--- src/rtl/uart_pkg.sv ---
// Shared UART definitions: receiver state encoding, 8N1 frame constants and
// the baud divisor helper used by both the receiver and the transmitter.
package uart_pkg;

  // Legacy-compatible numeric state codes
  localparam logic [2:0] ST_IDLE      = 3'd0;
  localparam logic [2:0] ST_START     = 3'd1;
  localparam logic [2:0] ST_DATA      = 3'd2;
  localparam logic [2:0] ST_STOP      = 3'd3;
  localparam logic [2:0] ST_WAIT_HIGH = 3'd4;

  typedef enum logic [2:0] {
    IDLE      = ST_IDLE,
    START     = ST_START,
    DATA      = ST_DATA,
    STOP      = ST_STOP,
    WAIT_HIGH = ST_WAIT_HIGH
  } uart_state_t;

  // 8N1 frame shape
  localparam int   UART_DATA_BITS   = 8;
  localparam logic UART_START_LEVEL = 1'b0;
  localparam logic UART_STOP_LEVEL  = 1'b1;

  // Clock cycles per serial bit (integer division, truncating)
  function automatic int clks_per_bit(input int clk_hz, input int baud);
    return clk_hz / baud;
  endfunction

endpackage

--- src/rtl/uart_rx_sync.sv ---
// Two-flop synchronizer for the asynchronous serial line. Both flops reset to
// 1 so a reset never looks like a start edge on the idle-high line.
module uart_rx_sync (
  input  logic clk,
  input  logic reset,
  input  logic din,
  output logic dout
);

  logic meta_reg;
  logic sync_reg;

  // Two-stage capture of the asynchronous input
  always_ff @(posedge clk or posedge reset) begin
    if (reset) begin
      meta_reg <= 1'b1;
      sync_reg <= 1'b1;
    end else begin
      meta_reg <= din;
      sync_reg <= meta_reg;
    end
  end

  assign dout = sync_reg;

endmodule

--- src/rtl/uart_rx.sv ---
// 8N1 UART receiver with mid-bit sampling. Each good byte is presented on
// data with a one-cycle dataReady strobe; a low stop bit gives a one-cycle
// frameError strobe and the receiver then waits for the line to go high.
// Optional feature macro: UART_RX_MAJORITY_EN (2-of-3 vote around every
// sample point, decision one cycle after the nominal sample).
module uart_rx
  import uart_pkg::*;
#(
  parameter int CLK_HZ = 50_000_000,
  parameter int BAUD   = 115200
) (
  input  logic       clk,
  input  logic       reset,
  input  logic       rx,
  output logic [7:0] data,
  output logic       dataReady,
  output logic       frameError
);

  localparam int CLKS_PER_BIT = clks_per_bit(CLK_HZ, BAUD);
  localparam int HALF         = CLKS_PER_BIT / 2;

`ifdef UART_RX_MAJORITY_EN
  // The vote needs the sample after the nominal point, so the first decision
  // (and with it the whole frame schedule) slips by one cycle.
  localparam int START_WAIT = HALF + 1;
`else
  localparam int START_WAIT = HALF;
`endif

  localparam int CNT_W = (CLKS_PER_BIT < 4) ? 2 : $clog2(CLKS_PER_BIT);
  localparam int BIT_W = $clog2(UART_DATA_BITS);

  localparam logic [CNT_W-1:0] CNT_LAST  = CNT_W'(CLKS_PER_BIT - 1);
  localparam logic [CNT_W-1:0] CNT_START = CNT_W'(START_WAIT - 1);
  localparam logic [BIT_W-1:0] LAST_BIT  = BIT_W'(UART_DATA_BITS - 1);

  if (CLKS_PER_BIT < 4) begin : g_bad_rate
    $error("uart_rx: CLK_HZ/BAUD must give at least 4 clocks per bit");
  end

  logic                      rx_s;
  logic                      sample_bit;
  uart_state_t               state_reg;
  logic [CNT_W-1:0]          cnt_reg;
  logic [BIT_W-1:0]          bit_idx_reg;
  logic [UART_DATA_BITS-1:0] shifter_reg;

  uart_rx_sync u_sync (
    .clk   (clk),
    .reset (reset),
    .din   (rx),
    .dout  (rx_s)
  );

`ifdef UART_RX_MAJORITY_EN
  logic rx_d1_reg;
  logic rx_d2_reg;

  // History of the synchronized line for the 2-of-3 vote
  always_ff @(posedge clk or posedge reset) begin
    if (reset) begin
      rx_d1_reg <= 1'b1;
      rx_d2_reg <= 1'b1;
    end else begin
      rx_d1_reg <= rx_s;
      rx_d2_reg <= rx_d1_reg;
    end
  end

  assign sample_bit = (rx_s & rx_d1_reg) | (rx_s & rx_d2_reg) | (rx_d1_reg & rx_d2_reg);
`else
  assign sample_bit = rx_s;
`endif

  // Frame sequencer: bit timing, data capture and result strobes
  always_ff @(posedge clk or posedge reset) begin
    if (reset) begin
      state_reg   <= IDLE;
      cnt_reg     <= '0;
      bit_idx_reg <= '0;
      shifter_reg <= '0;
      data        <= 8'h00;
      dataReady   <= 1'b0;
      frameError  <= 1'b0;
    end else begin
      dataReady  <= 1'b0;
      frameError <= 1'b0;
      case (state_reg)
        IDLE: begin
          if (rx_s == UART_START_LEVEL) begin
            cnt_reg   <= '0;
            state_reg <= START;
          end
        end
        START: begin
          if (cnt_reg == CNT_START) begin
            cnt_reg <= '0;
            // A start bit that is gone by mid-bit was only a glitch
            if (sample_bit == UART_START_LEVEL) begin
              bit_idx_reg <= '0;
              state_reg   <= DATA;
            end else begin
              state_reg <= IDLE;
            end
          end else begin
            cnt_reg <= cnt_reg + 1'b1;
          end
        end
        DATA: begin
          if (cnt_reg == CNT_LAST) begin
            cnt_reg                  <= '0;
            shifter_reg[bit_idx_reg] <= sample_bit;
            if (bit_idx_reg == LAST_BIT) begin
              state_reg <= STOP;
            end else begin
              bit_idx_reg <= bit_idx_reg + 1'b1;
            end
          end else begin
            cnt_reg <= cnt_reg + 1'b1;
          end
        end
        STOP: begin
          if (cnt_reg == CNT_LAST) begin
            cnt_reg <= '0;
            if (sample_bit == UART_STOP_LEVEL) begin
              data      <= shifter_reg;
              dataReady <= 1'b1;
              state_reg <= IDLE;
            end else begin
              frameError <= 1'b1;
              state_reg  <= WAIT_HIGH;
            end
          end else begin
            cnt_reg <= cnt_reg + 1'b1;
          end
        end
        WAIT_HIGH: begin
          // A held-low line (break) must not be read as a string of frames
          if (rx_s == UART_STOP_LEVEL) begin
            state_reg <= IDLE;
          end
        end
        default: begin
          state_reg <= IDLE;
        end
      endcase
    end
  end

endmodule

--- config.mk ---
export PLATFORM = ihp-sg13g2
export DESIGN_NAME = uart_rx
export DESIGN_NICKNAME = d
export VERILOG_FILES = /design/src/rtl/uart_pkg.sv /design/src/rtl/uart_rx_sync.sv /design/src/rtl/uart_rx.sv
export SDC_FILE = /design/constraint.sdc
export NUM_CORES = 1
export LEC_CHECK = 0
export ABC_CLOCK_PERIOD_IN_PS = 1250
export BUFFER_PORTS_ARGS = -buffer_cell sg13g2_buf_2
export CORE_MARGIN = 18
export CORE_UTILIZATION = 53
export DETAILED_ROUTE_END_ITERATION = 7
export HOLD_SLACK_MARGIN = 0.05
export PLACE_DENSITY = 0.86
export SETUP_SLACK_MARGIN = 0.5
export SKIP_CTS_REPAIR_TIMING = 1
export SYNTH_ARGS = -nofsm -noshare
export SYNTH_HDL_FRONTEND = slang
export SYNTH_SLANG_ARGS = --single-unit
--- constraint.sdc ---
create_clock -name clk -period 1.25 [get_ports clk]
set_input_delay 0.25 -clock clk [delete_from_list [all_inputs] [get_ports clk]]
set_output_delay 0.25 -clock clk [all_outputs]
set_load 0.02 [all_outputs]
After elaboration in Yosys (flattened, before gate mapping):

Cells that the tools add are included.

* bits in registers: 35
* input port bits: 3
* output and inout bits: 10
* word-level logic and storage cells: 65

* reduce and logical (&&, ||, !) cells: 10
* equality and inequality tests: 15
* add/subtract/negate cells: 2
* mux-type cells: 27
* $lt $le $gt $ge: 2

Operators by type and width (count)
* $mux W3: 11
* $mux W9: 3
* $pmux W9 S3: 1
* $pmux W3 S5: 1
* $ne A2 B2 Y1 const B: 7
* $add A9 B1 Y9 const B: 1
* $eq A9 B8 Y1 const B: 1
* $eq A9 B9 Y1 const B: 1
* $bwmux W8: 1
* $mux W1: 7
* $eq A3 B2 Y1 const B: 2
* $eq A3 B3 Y1 const B: 2
* $pmux W3 S2: 1
* $reduce_and A6 Y1: 1
* $reduce_and A5 Y1: 1
* $lt A3 B4 Y1 const B: 1
* $reduce_and A2 Y1: 2
* $add A3 B1 Y3 const B: 1
* $demux W1 S3: 1
* $eq A3 B1 Y1 const B: 1
* $ge A3 B1 Y1 const B: 1
* $logic_not A3 Y1: 1
* $reduce_and A3 Y1: 1
* $reduce_bool A3 Y1: 1
* 5 further kinds: 5

Depth between registers and ports, before layout:

Gate-level depths: netlist of the first run.

* depth after elaboration: 5
* mapped depth: 7
* gate-level depth less buffers: 5

Hierarchy:

From an unflattened synthesis of the first run, not the netlist that was laid out.

* cells, all modules: 175
* area, all modules: 3149.8 um^2

By module, submodules not included
* uart_rx: sequential area each 1616.6 um^2, cells an instance 170, area each 3030.0 um^2, times used 1
* uart_rx_sync: sequential area each 98.0 um^2, cells an instance 5, area each 119.8 um^2, times used 1

Least setup slack after synthesis of the first run:

Ideal clock, no wire load.

* path type: register to register
* start point: register cnt_reg[4]
* end point: register shifter_reg[1]
* path buffers: 1
* stages on the path, launching flop included: 7
* arrival: 1.076 ns
* required time: 1.128 ns
* path slack: 0.052 ns
* cell sequence: dfrbpq_1 > and2_2 > and4_1 > buf_8 > nand3_1 > nor3_1 > mux2_1

* longest elaborated chain between the ends: 2

Ends and longest elaborated chain
* start: declaration: line uart_rx.sv:45 `logic [CNT_W-1:0] cnt_reg;`
* start signal: assignment: line uart_rx.sv:107 `cnt_reg <= cnt_reg + 1'b1;`
* start signal: assignment: line uart_rx.sv:120 `cnt_reg <= cnt_reg + 1'b1;`
* start signal: assignment: line uart_rx.sv:135 `cnt_reg <= cnt_reg + 1'b1;`
* $eq A9 B9 Y1: line uart_rx.sv:111 `if (cnt_reg == CNT_LAST) begin`
* $reduce_and A2 Y1 (no source line)
* end signal: indexed assignment: line uart_rx.sv:113 `shifter_reg[bit_idx_reg] <= sample_bit;`
* end: declaration: line uart_rx.sv:47 `logic [UART_DATA_BITS-1:0] shifter_reg;`

Every way passes these cells.
A chain may end at the register's enable or synchronous reset.

Worst setup path in the final report of the first run:

* start point: register cnt_reg[4]
* end point: register data[6]

* longest elaborated chain between the ends: 2

Ends and longest elaborated chain
* $eq A9 B9 Y1: line uart_rx.sv:124 `if (cnt_reg == CNT_LAST) begin`
* $reduce_and A3 Y1 (no source line)
* end signal: assignment: line uart_rx.sv:127 `data <= shifter_reg;`
* end: declaration: line uart_rx.sv:15 `output logic [7:0] data,`

Every way passes these cells.

==> flow_summary_export.csv, run 1 <==
group,metric,value,unit
worst_setup_path,crit_slowest_cell,"dfrbpq_2",
yosys,syn_area_per_cell,18.3,um2
worst_setup_path,worstPathArrival,1.26,ns
sta,drv_slew,0,
floorplanning,initial_core_util,0.540,
yosys,yosysUniqueCellTypes,32,
worst_setup_path,r2r-start,"cnt_reg[4]",
power_and_ir_drop,p_per_area,621,mW/mm2
flow_run,max_cap_violations,0,
power_and_ir_drop,p_sw_frac,0.183,
route,firstDrtPassIters,4,
yosys,seq_area_frac_synth,0.550,
route,drtAntennaViolNets,0,
worst_setup_path,end_kind,"flop",
worst_setup_path,path_cells,"and2_2 -> and4_2 -> and2_2 -> nand3_1 -> buf_8 -> mux2_1",
hold_path,min_path_type,"in -> reg",
worst_setup_path,critPathMaxFanout,8,
outcome,status,"completed",
global_routing,busiest_layer,"Metal2",
worst_setup_path,cp_num_buf_inv,1,
route,wl,5530,um
hold_path,hold_start,"rx",
floorplanning,dieArea,0.0127,mm2
sta,clock.fmax,862,MHz
place,dpl-instance-area,0.00330,mm2
sta,setup_ws,0.0901,ns
worst_setup_path,r2r_cells,6,
route,metal4_length,369,um
worst_setup_path,critPathLaunch,"cnt_reg[4]",
sta,max_slew_margin,0.904,
clock_tree,insertion_delay,0.22,ns
clock_tree,htreeDepth,3,
floorplanning,io_pins,13,
floorplanning,num_tap_cells,0,
sta,fin_crit_sh,0.928,
final_layout,largest_reg_flops,9,
worst_setup_path,critPathKind,"reg -> reg",
sta,tightest_slew,0.240,ns
clock_tree,cts_tree,"done",
floorplanning,core-area,0.00577,mm2
clock_tree,cts_sinks,35,
yosys,synthFlopType,"dfrbpq_1",
final_layout,nets,236,
floorplanning,dieHeight,113,um
global_routing,grt_overflow_total,0,
power_and_ir_drop,power.switching,460,uW
global_routing,grt_max_degree,9,
route,wl_per_cell,23.2,um
route,drc,0,
global_routing,use_metal4,0.00230,
global_routing,grtUsagemetal2,0.152,
sta,rsz0062_at_grt,"yes",
sta,fin_crit,1.16,ns
yosys,yosys_register_bits,35,
route,wl_metal2,3040,um
sta,worst_hold_slack,0.135,ns
sta,tns,0,ns
clock_tree,path_clk_slew,0.04,ns
worst_setup_path,critPathMostFrequentCell,"and2_2",
final_layout,utilization,0.701,
yosys,syn_area,0.00312,mm2
sta,final-setup-viol-count,0,
worst_setup_path,r2r-end,"data[6]",
power_and_ir_drop,p_clk_frac,0.220,
power_and_ir_drop,seqPwrFrac,0.683,
clock_tree,clockRootBuffer,"buf_4",
global_routing,grt_use_total,0.0576,
hold_path,hold_depth,2,
global_routing,grt.metal3_usage,0.0849,
place,port_buffers,12,
yosys,syn_nets,173,
route,via_count,1452,
place,preCtsSetupSlack,0.00149,ns
hold_path,hold_end,"u_sync.meta_reg",
global_routing,antenna_found_initial,0,
yosys,syn_inst,170,
clock_tree,clock_path_buffers,2,
final_layout,finalInstanceArea,0.00404,mm2
global_routing,grt_pass1_wl,7810,um
worst_setup_path,crit_family,"simple AND/OR/NAND/NOR gates",
route,viasPerCell,6.10,
place,hpwl,3690,um
worst_setup_path,r2r_slack,0.09,ns
power_and_ir_drop,p_leak,140,nW
clock_tree,cts_buffers,9,
sta,final_hold_viol_count,0,
floorplanning,die_width,113,um
worst_setup_path,critPathLaunchType,"flop",
final_layout,final_layout_size_suffix_gt1_frac,0.345,
sta,drv_fanout,0,
floorplanning,fp-row-count,20,
sta,skew,0.00440,ns
power_and_ir_drop,pwr-share-comb,0.097,
final_layout,syn_to_final_growth,29.8,%
global_routing,first_global_vias,1280,
final_layout,antenna_cells,0,
worst_setup_path,crit_required,1.35,ns
power_and_ir_drop,p_int,2.05,mW
yosys,yosys_warnings,1,
place,gp_congestion,0.449,
power_and_ir_drop,ir_worst_vdd,0.00706,V
route,metal3_length,2110,um
route,drt_iter0_markers,121,
worst_setup_path,slowest_delay,0.20,ns
metrics by stage:
stage          cells  power (mW)
4_1_cts          208        2.46
3_5_place_dp     192        1.91
2_1_floorplan    170        1.85
5_1_grt          238        2.62
3_3_place_gp     192        1.89
6_report         238        2.51
cell usage in the layout, fill, tap and decap left out, types with 3 or more instances in the layout:
cell	n
a22oi_1	4
dfrbpq_2	18
buf_1	37
nor3_2	7
inv_2	3
buf_2	7
xor2_1	3
and2_2	4
a21oi_2	4
o21ai_1	6
nand3_1	11
dfrbpq_1	17
xnor2_1	3
nor2_2	4
inv_1	12
buf_4	10
nand2_1	10
mux2_1	16
buf_8	14
nand2b_1	4
nor2_1	15
a21oi_1	5
logic make-up (layout without fill, tap and decap cells):
family                    after synthesis  in the layout  share of synthesized area
muxes                                  17             17                     0.0996
AOI/OAI and AO/OA                      20             20                     0.0617
DFF                                    35             35                      0.550
and+or+nand+nor                        76             76                      0.221
buffers and inverters                  16             84                     0.0390
xor gates and xnor gates                6              6                     0.0280
routing by layer:
| metal | vias to the layer above | share of wire |
|---|---|---|
| Metal4 | 3 | 0.067 |
| Metal2 | 653 | 0.55 |
| Metal3 | 58 | 0.38 |
| Metal1 | 738 | - |
| Metal5 | - | 0.0022 |
cells in the mapped netlist (2+ instances only):
cell / count / area [um2]
o21ai_1: 6 / 54.4
and4_1: 2 / 29.0
xor2_1: 3 / 43.5
nand2b_1: 4 / 36.3
nand2_1: 12 / 87.1
buf_1: 2 / 14.5
and3_1: 2 / 25.4
mux2_1: 16 / 290
inv_1: 11 / 59.9
nor2b_1: 2 / 18.1
nor3_1: 8 / 72.6
or2_1: 2 / 18.1
a22oi_1: 4 / 43.4
a21oi_1: 9 / 81.6
nand3_1: 11 / 99.8
and2_1: 5 / 45.4
nor2_1: 19 / 138
xnor2_1: 3 / 43.5
dfrbpq_1: 35 / 1710
nand4_1: 2 / 21.8
power groups by stage:
stage / logic, mW / clock network (mW) / registers, mW
global placement: 0.169 / 0 / 1.72
CTS: 0.181 / 0.568 / 1.71
global route: 0.277 / 0.622 / 1.72
detailed placement: 0.178 / 0 / 1.73
floorplan: 0.143 / 0 / 1.71
finish: 0.244 / 0.552 / 1.71
layout make-up:
| type | instances | area (um2) |
|---|---|---|
| Clock buffer | 11 | 145 |
| Sequential cell | 35 | 1750 |
| Clock inverter | 5 | 27.2 |
| Timing Repair Buffer | 57 | 662 |
| Inverter | 11 | 70.8 |
| Fill cell | 258 | 1730 |
| Multi-Input combinational cell | 119 | 1390 |
how the worst max path moves through the flow:
stage,end,slack (ns),cells past startpoint
6_report,data[6],0.09,6
5_1_grt,data[0],0.01,6
4_1_cts,shifter_reg[1],0.006,5
3_5_place_dp,shifter_reg[1],0.001,5
3_3_place_gp,shifter_reg[4],0.05,5
2_1_floorplan,shifter_reg[1],0.07,6
(Power assumes the default switching activity.)
==> run 2: changes to the inputs <==
Settings changed: MAX_ROUTING_LAYER from default to Metal4.
==> flow_summary_export.csv, run 2 (synthesis gave the netlist of run 1 again) <==
group,metric,value,unit
final_layout,stdcell_count,238,
flow_run,max_cap_violations,0,
clock_tree,htreeDepth,3,
floorplanning,dieHeight,113,um
global_routing,antenna_found_initial,0,
power_and_ir_drop,p_leak,142,nW
global_routing,grt_pass1_wl,7830,um
worst_setup_path,cp_num_buf_inv,2,
place,gp_congestion,0.550,
sta,rsz0062_at_grt,"yes",
sta,clock.fmax,830,MHz
power_and_ir_drop,seqPwrFrac,0.679,
power_and_ir_drop,p_sw_frac,0.186,
hold_path,min_path_type,"in -> reg",
final_layout,syn_to_final_growth,28.1,%
route,wl,5620,um
place,port_buffers,12,
power_and_ir_drop,ir_worst_vdd,0.00708,V
power_and_ir_drop,p_clk_frac,0.220,
sta,fin_crit_sh,0.964,
route,drtAntennaViolNets,0,
power_and_ir_drop,p_per_area,632,mW/mm2
global_routing,grt_use_total,0.0803,
final_layout,nets,236,
sta,max_slew_margin,0.902,
worst_setup_path,worstPathArrival,1.30,ns
route,drc,0,
final_layout,utilization,0.692,
sta,final_hold_viol_count,0,
floorplanning,num_tap_cells,0,
place,hpwl,3690,um
sta,worst_hold_slack,0.131,ns
worst_setup_path,end_kind,"flop",
worst_setup_path,crit_required,1.35,ns
clock_tree,cts_buffers,9,
worst_setup_path,critPathLaunchType,"flop",
power_and_ir_drop,power.switching,470,uW
sta,final-setup-viol-count,0,
clock_tree,cts_sinks,35,
worst_setup_path,path_cells,"and2_2 -> and4_1 -> buf_2 -> nand2_2 -> buf_2 -> o21ai_1 -> a21oi_1",
final_layout,final_layout_size_suffix_gt1_frac,0.311,
route,firstDrtPassIters,4,
floorplanning,initial_core_util,0.540,
worst_setup_path,critPathMaxFanout,4,
sta,skew,0.00493,ns
route,drt_iter0_markers,121,
floorplanning,core-area,0.00577,mm2
sta,tns,0,ns
sta,fin_crit,1.20,ns
sta,drv_fanout,0,
route,via_count,1491,
sta,tightest_slew,0.246,ns
route,viasPerCell,6.26,
final_layout,finalInstanceArea,0.00399,mm2
final_layout,final_common_cell,"buf_1",
worst_setup_path,critPathKind,"reg -> reg",
final_layout,final_cell_mix,"buf_1, dfrbpq_1, dfrbpq_2, nor2_1, mux2_1",
sta,drv_slew,0,
power_and_ir_drop,p_int,2.05,mW
clock_tree,path_clk_slew,0.04,ns
floorplanning,fp-row-count,20,
floorplanning,io_pins,13,
clock_tree,insertion_delay,0.23,ns
place,dpl-instance-area,0.00330,mm2
worst_setup_path,critPathMostFrequentCell,"buf_2",
route,wl_per_cell,23.6,um
worst_setup_path,crit_slowest_cell,"dfrbpq_2",
global_routing,first_global_vias,1287,
clock_tree,cts_tree,"done",
outcome,status,"completed",
power_and_ir_drop,pwr-share-comb,0.101,
worst_setup_path,crit_family,"simple AND/OR/NAND/NOR gates",
place,dp_cells,192,
floorplanning,die_width,113,um
clock_tree,clock_path_buffers,2,
global_routing,grt_overflow_total,0,
final_layout,antenna_cells,0,
final_layout,largest_reg_flops,9,
floorplanning,dieArea,0.0127,mm2
clock_tree,clockRootBuffer,"buf_4",
worst_setup_path,slowest_delay,0.21,ns
global_routing,grt_max_degree,9,
## run 2: layer usage
layer,wire [um],GRT usage
Metal2,3090,0.152
Metal3,2100,0.0849
Metal4,428,0.00230
Metal5,0,-
## run 2: final timing paths
| check | slack, ns | depth (start not counted) | to | from |
|---|---|---|---|---|
| hold reg to reg | 0.20 | 0 | u_sync.dout | u_sync.meta_reg |
| hold / removal | 0.13 | 2 | u_sync.meta_reg | rx |
| max in group asynchronous | 0.68 | 3 | cnt_reg[3] | reset |
| setup / recovery | 0.05 | 7 | state_reg[1] | cnt_reg[5] |
| setup reg to reg | 0.05 | 7 | state_reg[1] | cnt_reg[5] |
| min in group asynchronous | 0.25 | 2 | data[2] | reset |
## run 2: area by class of cell
cell class	instances	area [um2]
Multi-Input combinational cell	119	1380
Sequential cell	35	1750
Clock buffer	11	145
Clock inverter	5	27.2
Timing Repair Buffer	57	630
Fill cell	265	1780
Inverter	11	67.1
## run 2: per-stage QoR
stage	power (mW)	worst slack, ns
2_1_floorplan	1.85	0.0709
3_3_place_gp	1.89	0.0521
3_5_place_dp	1.91	0.00149
4_1_cts	2.46	0.00636
5_1_grt	2.62	-0.0126
6_report	2.52	0.0452
## run 2: power groups by stage
stage               logic (mW)  clock network [mW]  registers (mW)
floorplan                0.143                   0            1.71
global placement         0.169                   0            1.72
detailed placement       0.178                   0            1.73
CTS                      0.181               0.568            1.71
global route             0.286               0.620            1.71
finish                   0.255               0.554            1.71
## run 2: worst register-to-register path: cells and delay by family, from the launching register on
| family | cells | stage delay, ns |
|---|---|---|
| flops | 1 | 0.21 |
| buf+inv | 2 | 0.23 |
| compound gates | 2 | 0.26 |
| simple gates | 3 | 0.39 |
==> run 3: changes to the inputs <==
Settings changed: PLACE_DENSITY 0.86 to default, PLACE_DENSITY_LB_ADDON from default to 0.3.
==> flow_summary_export.csv, run 3 (synthesis gave the netlist of run 1 again) <==
group,metric,value,unit
outcome,status,"completed",
hold_path,hold_start,"rx",
clock_tree,htreeDepth,3,
sta,setup_ws,0.0689,ns
worst_setup_path,critPathKind,"reg -> reg",
sta,tns,0,ns
route,wl,5140,um
clock_tree,cts_tree,"done",
global_routing,grt_use_total,0.0799,
hold_path,hold_depth,2,
floorplanning,initial_core_util,0.540,
place,dpl-instance-area,0.00333,mm2
hold_path,min_path_type,"in -> reg",
flow_run,max_cap_violations,0,
final_layout,final_layout_size_suffix_gt1_frac,0.323,
worst_setup_path,cp_num_buf_inv,2,
sta,max_slew_margin,0.898,
sta,tightest_slew,0.257,ns
route,via_count,1386,
place,gp_congestion,0.571,
worst_setup_path,critPathLaunchType,"flop",
worst_setup_path,path_cells,"nor2b_2 -> and4_2 -> buf_2 -> buf_8 -> nand2_2 -> or4_1 -> a22oi_1",
floorplanning,fp-row-count,20,
sta,final-setup-viol-count,0,
power_and_ir_drop,ir_worst_vdd,0.00723,V
final_layout,nets,230,
clock_tree,cts_buffers,9,
floorplanning,dieArea,0.0127,mm2
worst_setup_path,slowest_delay,0.22,ns
final_layout,finalInstanceArea,0.00394,mm2
floorplanning,io_pins,13,
worst_setup_path,critPathMaxFanout,5,
route,drt_iter0_markers,101,
route,viasPerCell,5.97,
sta,skew,0.00336,ns
place,port_buffers,12,
worst_setup_path,r2r_slack,0.07,ns
clock_tree,clockRootBuffer,"buf_4",
power_and_ir_drop,power,2.52,mW
global_routing,grt_overflow_total,0,
worst_setup_path,end_kind,"flop",
global_routing,first_global_vias,1325,
final_layout,syn_to_final_growth,26.6,%
final_layout,final_common_cell,"buf_1",
floorplanning,num_tap_cells,0,
final_layout,antenna_cells,0,
worst_setup_path,r2r_cells,7,
worst_setup_path,r2r-end,"bit_idx_reg[2]",
clock_tree,insertion_delay,0.22,ns
floorplanning,die_width,113,um
power_and_ir_drop,p_per_area,638,mW/mm2
floorplanning,dieHeight,113,um
route,drtAntennaViolNets,0,
sta,rsz0062_at_grt,"yes",
global_routing,grt_pass1_wl,7990,um
worst_setup_path,r2r-start,"cnt_reg[8]",
sta,drv_fanout,0,
sta,clock.fmax,847,MHz
route,drc,0,
worst_setup_path,crit_required,1.34,ns
route,firstDrtPassIters,4,
worst_setup_path,crit_slowest_cell,"and4_2",
final_layout,largest_reg_flops,9,
final_layout,final_cell_mix,"buf_1, dfrbpq_1, nor2_1, mux2_1, dfrbpq_2",
global_routing,antenna_found_initial,0,
clock_tree,clock_path_buffers,2,
clock_tree,path_clk_slew,0.04,ns
sta,drv_slew,0,
worst_setup_path,worstPathArrival,1.27,ns
worst_setup_path,crit_family,"simple AND/OR/NAND/NOR gates",
sta,fin_crit_sh,0.945,
power_and_ir_drop,p_leak,143,nW
sta,fin_crit,1.18,ns
route,wl_per_cell,22.1,um
place,preCtsSetupSlack,0.00462,ns
clock_tree,cts_sinks,35,
place,hpwl,3530,um
global_routing,grt_max_degree,9,
sta,final_hold_viol_count,0,
floorplanning,core-area,0.00577,mm2
hold_path,hold_end,"u_sync.meta_reg",
run 3: cell count changes in the layout (fill, tap and decap cells not counted), sizes merged:
cell / before / now
buf: 68 / 62
run 3: area by class of cell:
type	instances	area, um2
inverter	11	65.3
fill	270	1830
clock inverter	5	27.2
timing repair buffer	51	602
clock buffer	11	145
sequential	35	1740
multi-input combinational	119	1360
run 3: worst max-delay path by stage:
stage,from,end,slack (ns),depth (start not counted)
floorplan,cnt_reg[4],shifter_reg[1],0.07,6
global placement,cnt_reg[4],shifter_reg[4],0.02,5
detailed placement,cnt_reg[4],data[6],0.005,6
CTS,cnt_reg[4],data[6],-0.02,6
global route,cnt_reg[8],shifter_reg[4],-0.009,6
finish,cnt_reg[8],bit_idx_reg[2],0.07,7
run 3: power by group:
part,switching [mW],internal (mW)
registers,0.0724,1.65
logic,0.122,0.112
clock network,0.270,0.293
run 3: metrics by stage:
step | hold slack [ns] | utilization | std cells
after floorplan | 0.184 | - | 170
after global placement | 0.186 | 0.577 | 194
after detailed placement | 0.184 | 0.577 | 194
after CTS | 0.124 | 0.607 | 210
after global routing | 0.110 | 0.683 | 232
final | 0.134 | 0.683 | 232
run 3: worst reg2reg max path: stages, from the launching register on:
cell and delay (ns):
dfrbpq_2 0.19, nor2b_2 0.10, and4_2 0.22, buf_2 0.10, buf_8 0.07, nand2_2 0.07, or4_1 0.22, a22oi_1 0.08
run 3: layer usage:
metal   wire, um  global-route usage  vias up  share of wire
Metal1         -                   -      729              -
Metal2      2960               0.150      625           0.58
Metal3      2040              0.0869       32           0.40
Metal4       133            0.000767        0          0.026
Metal5         0                   -        -              0
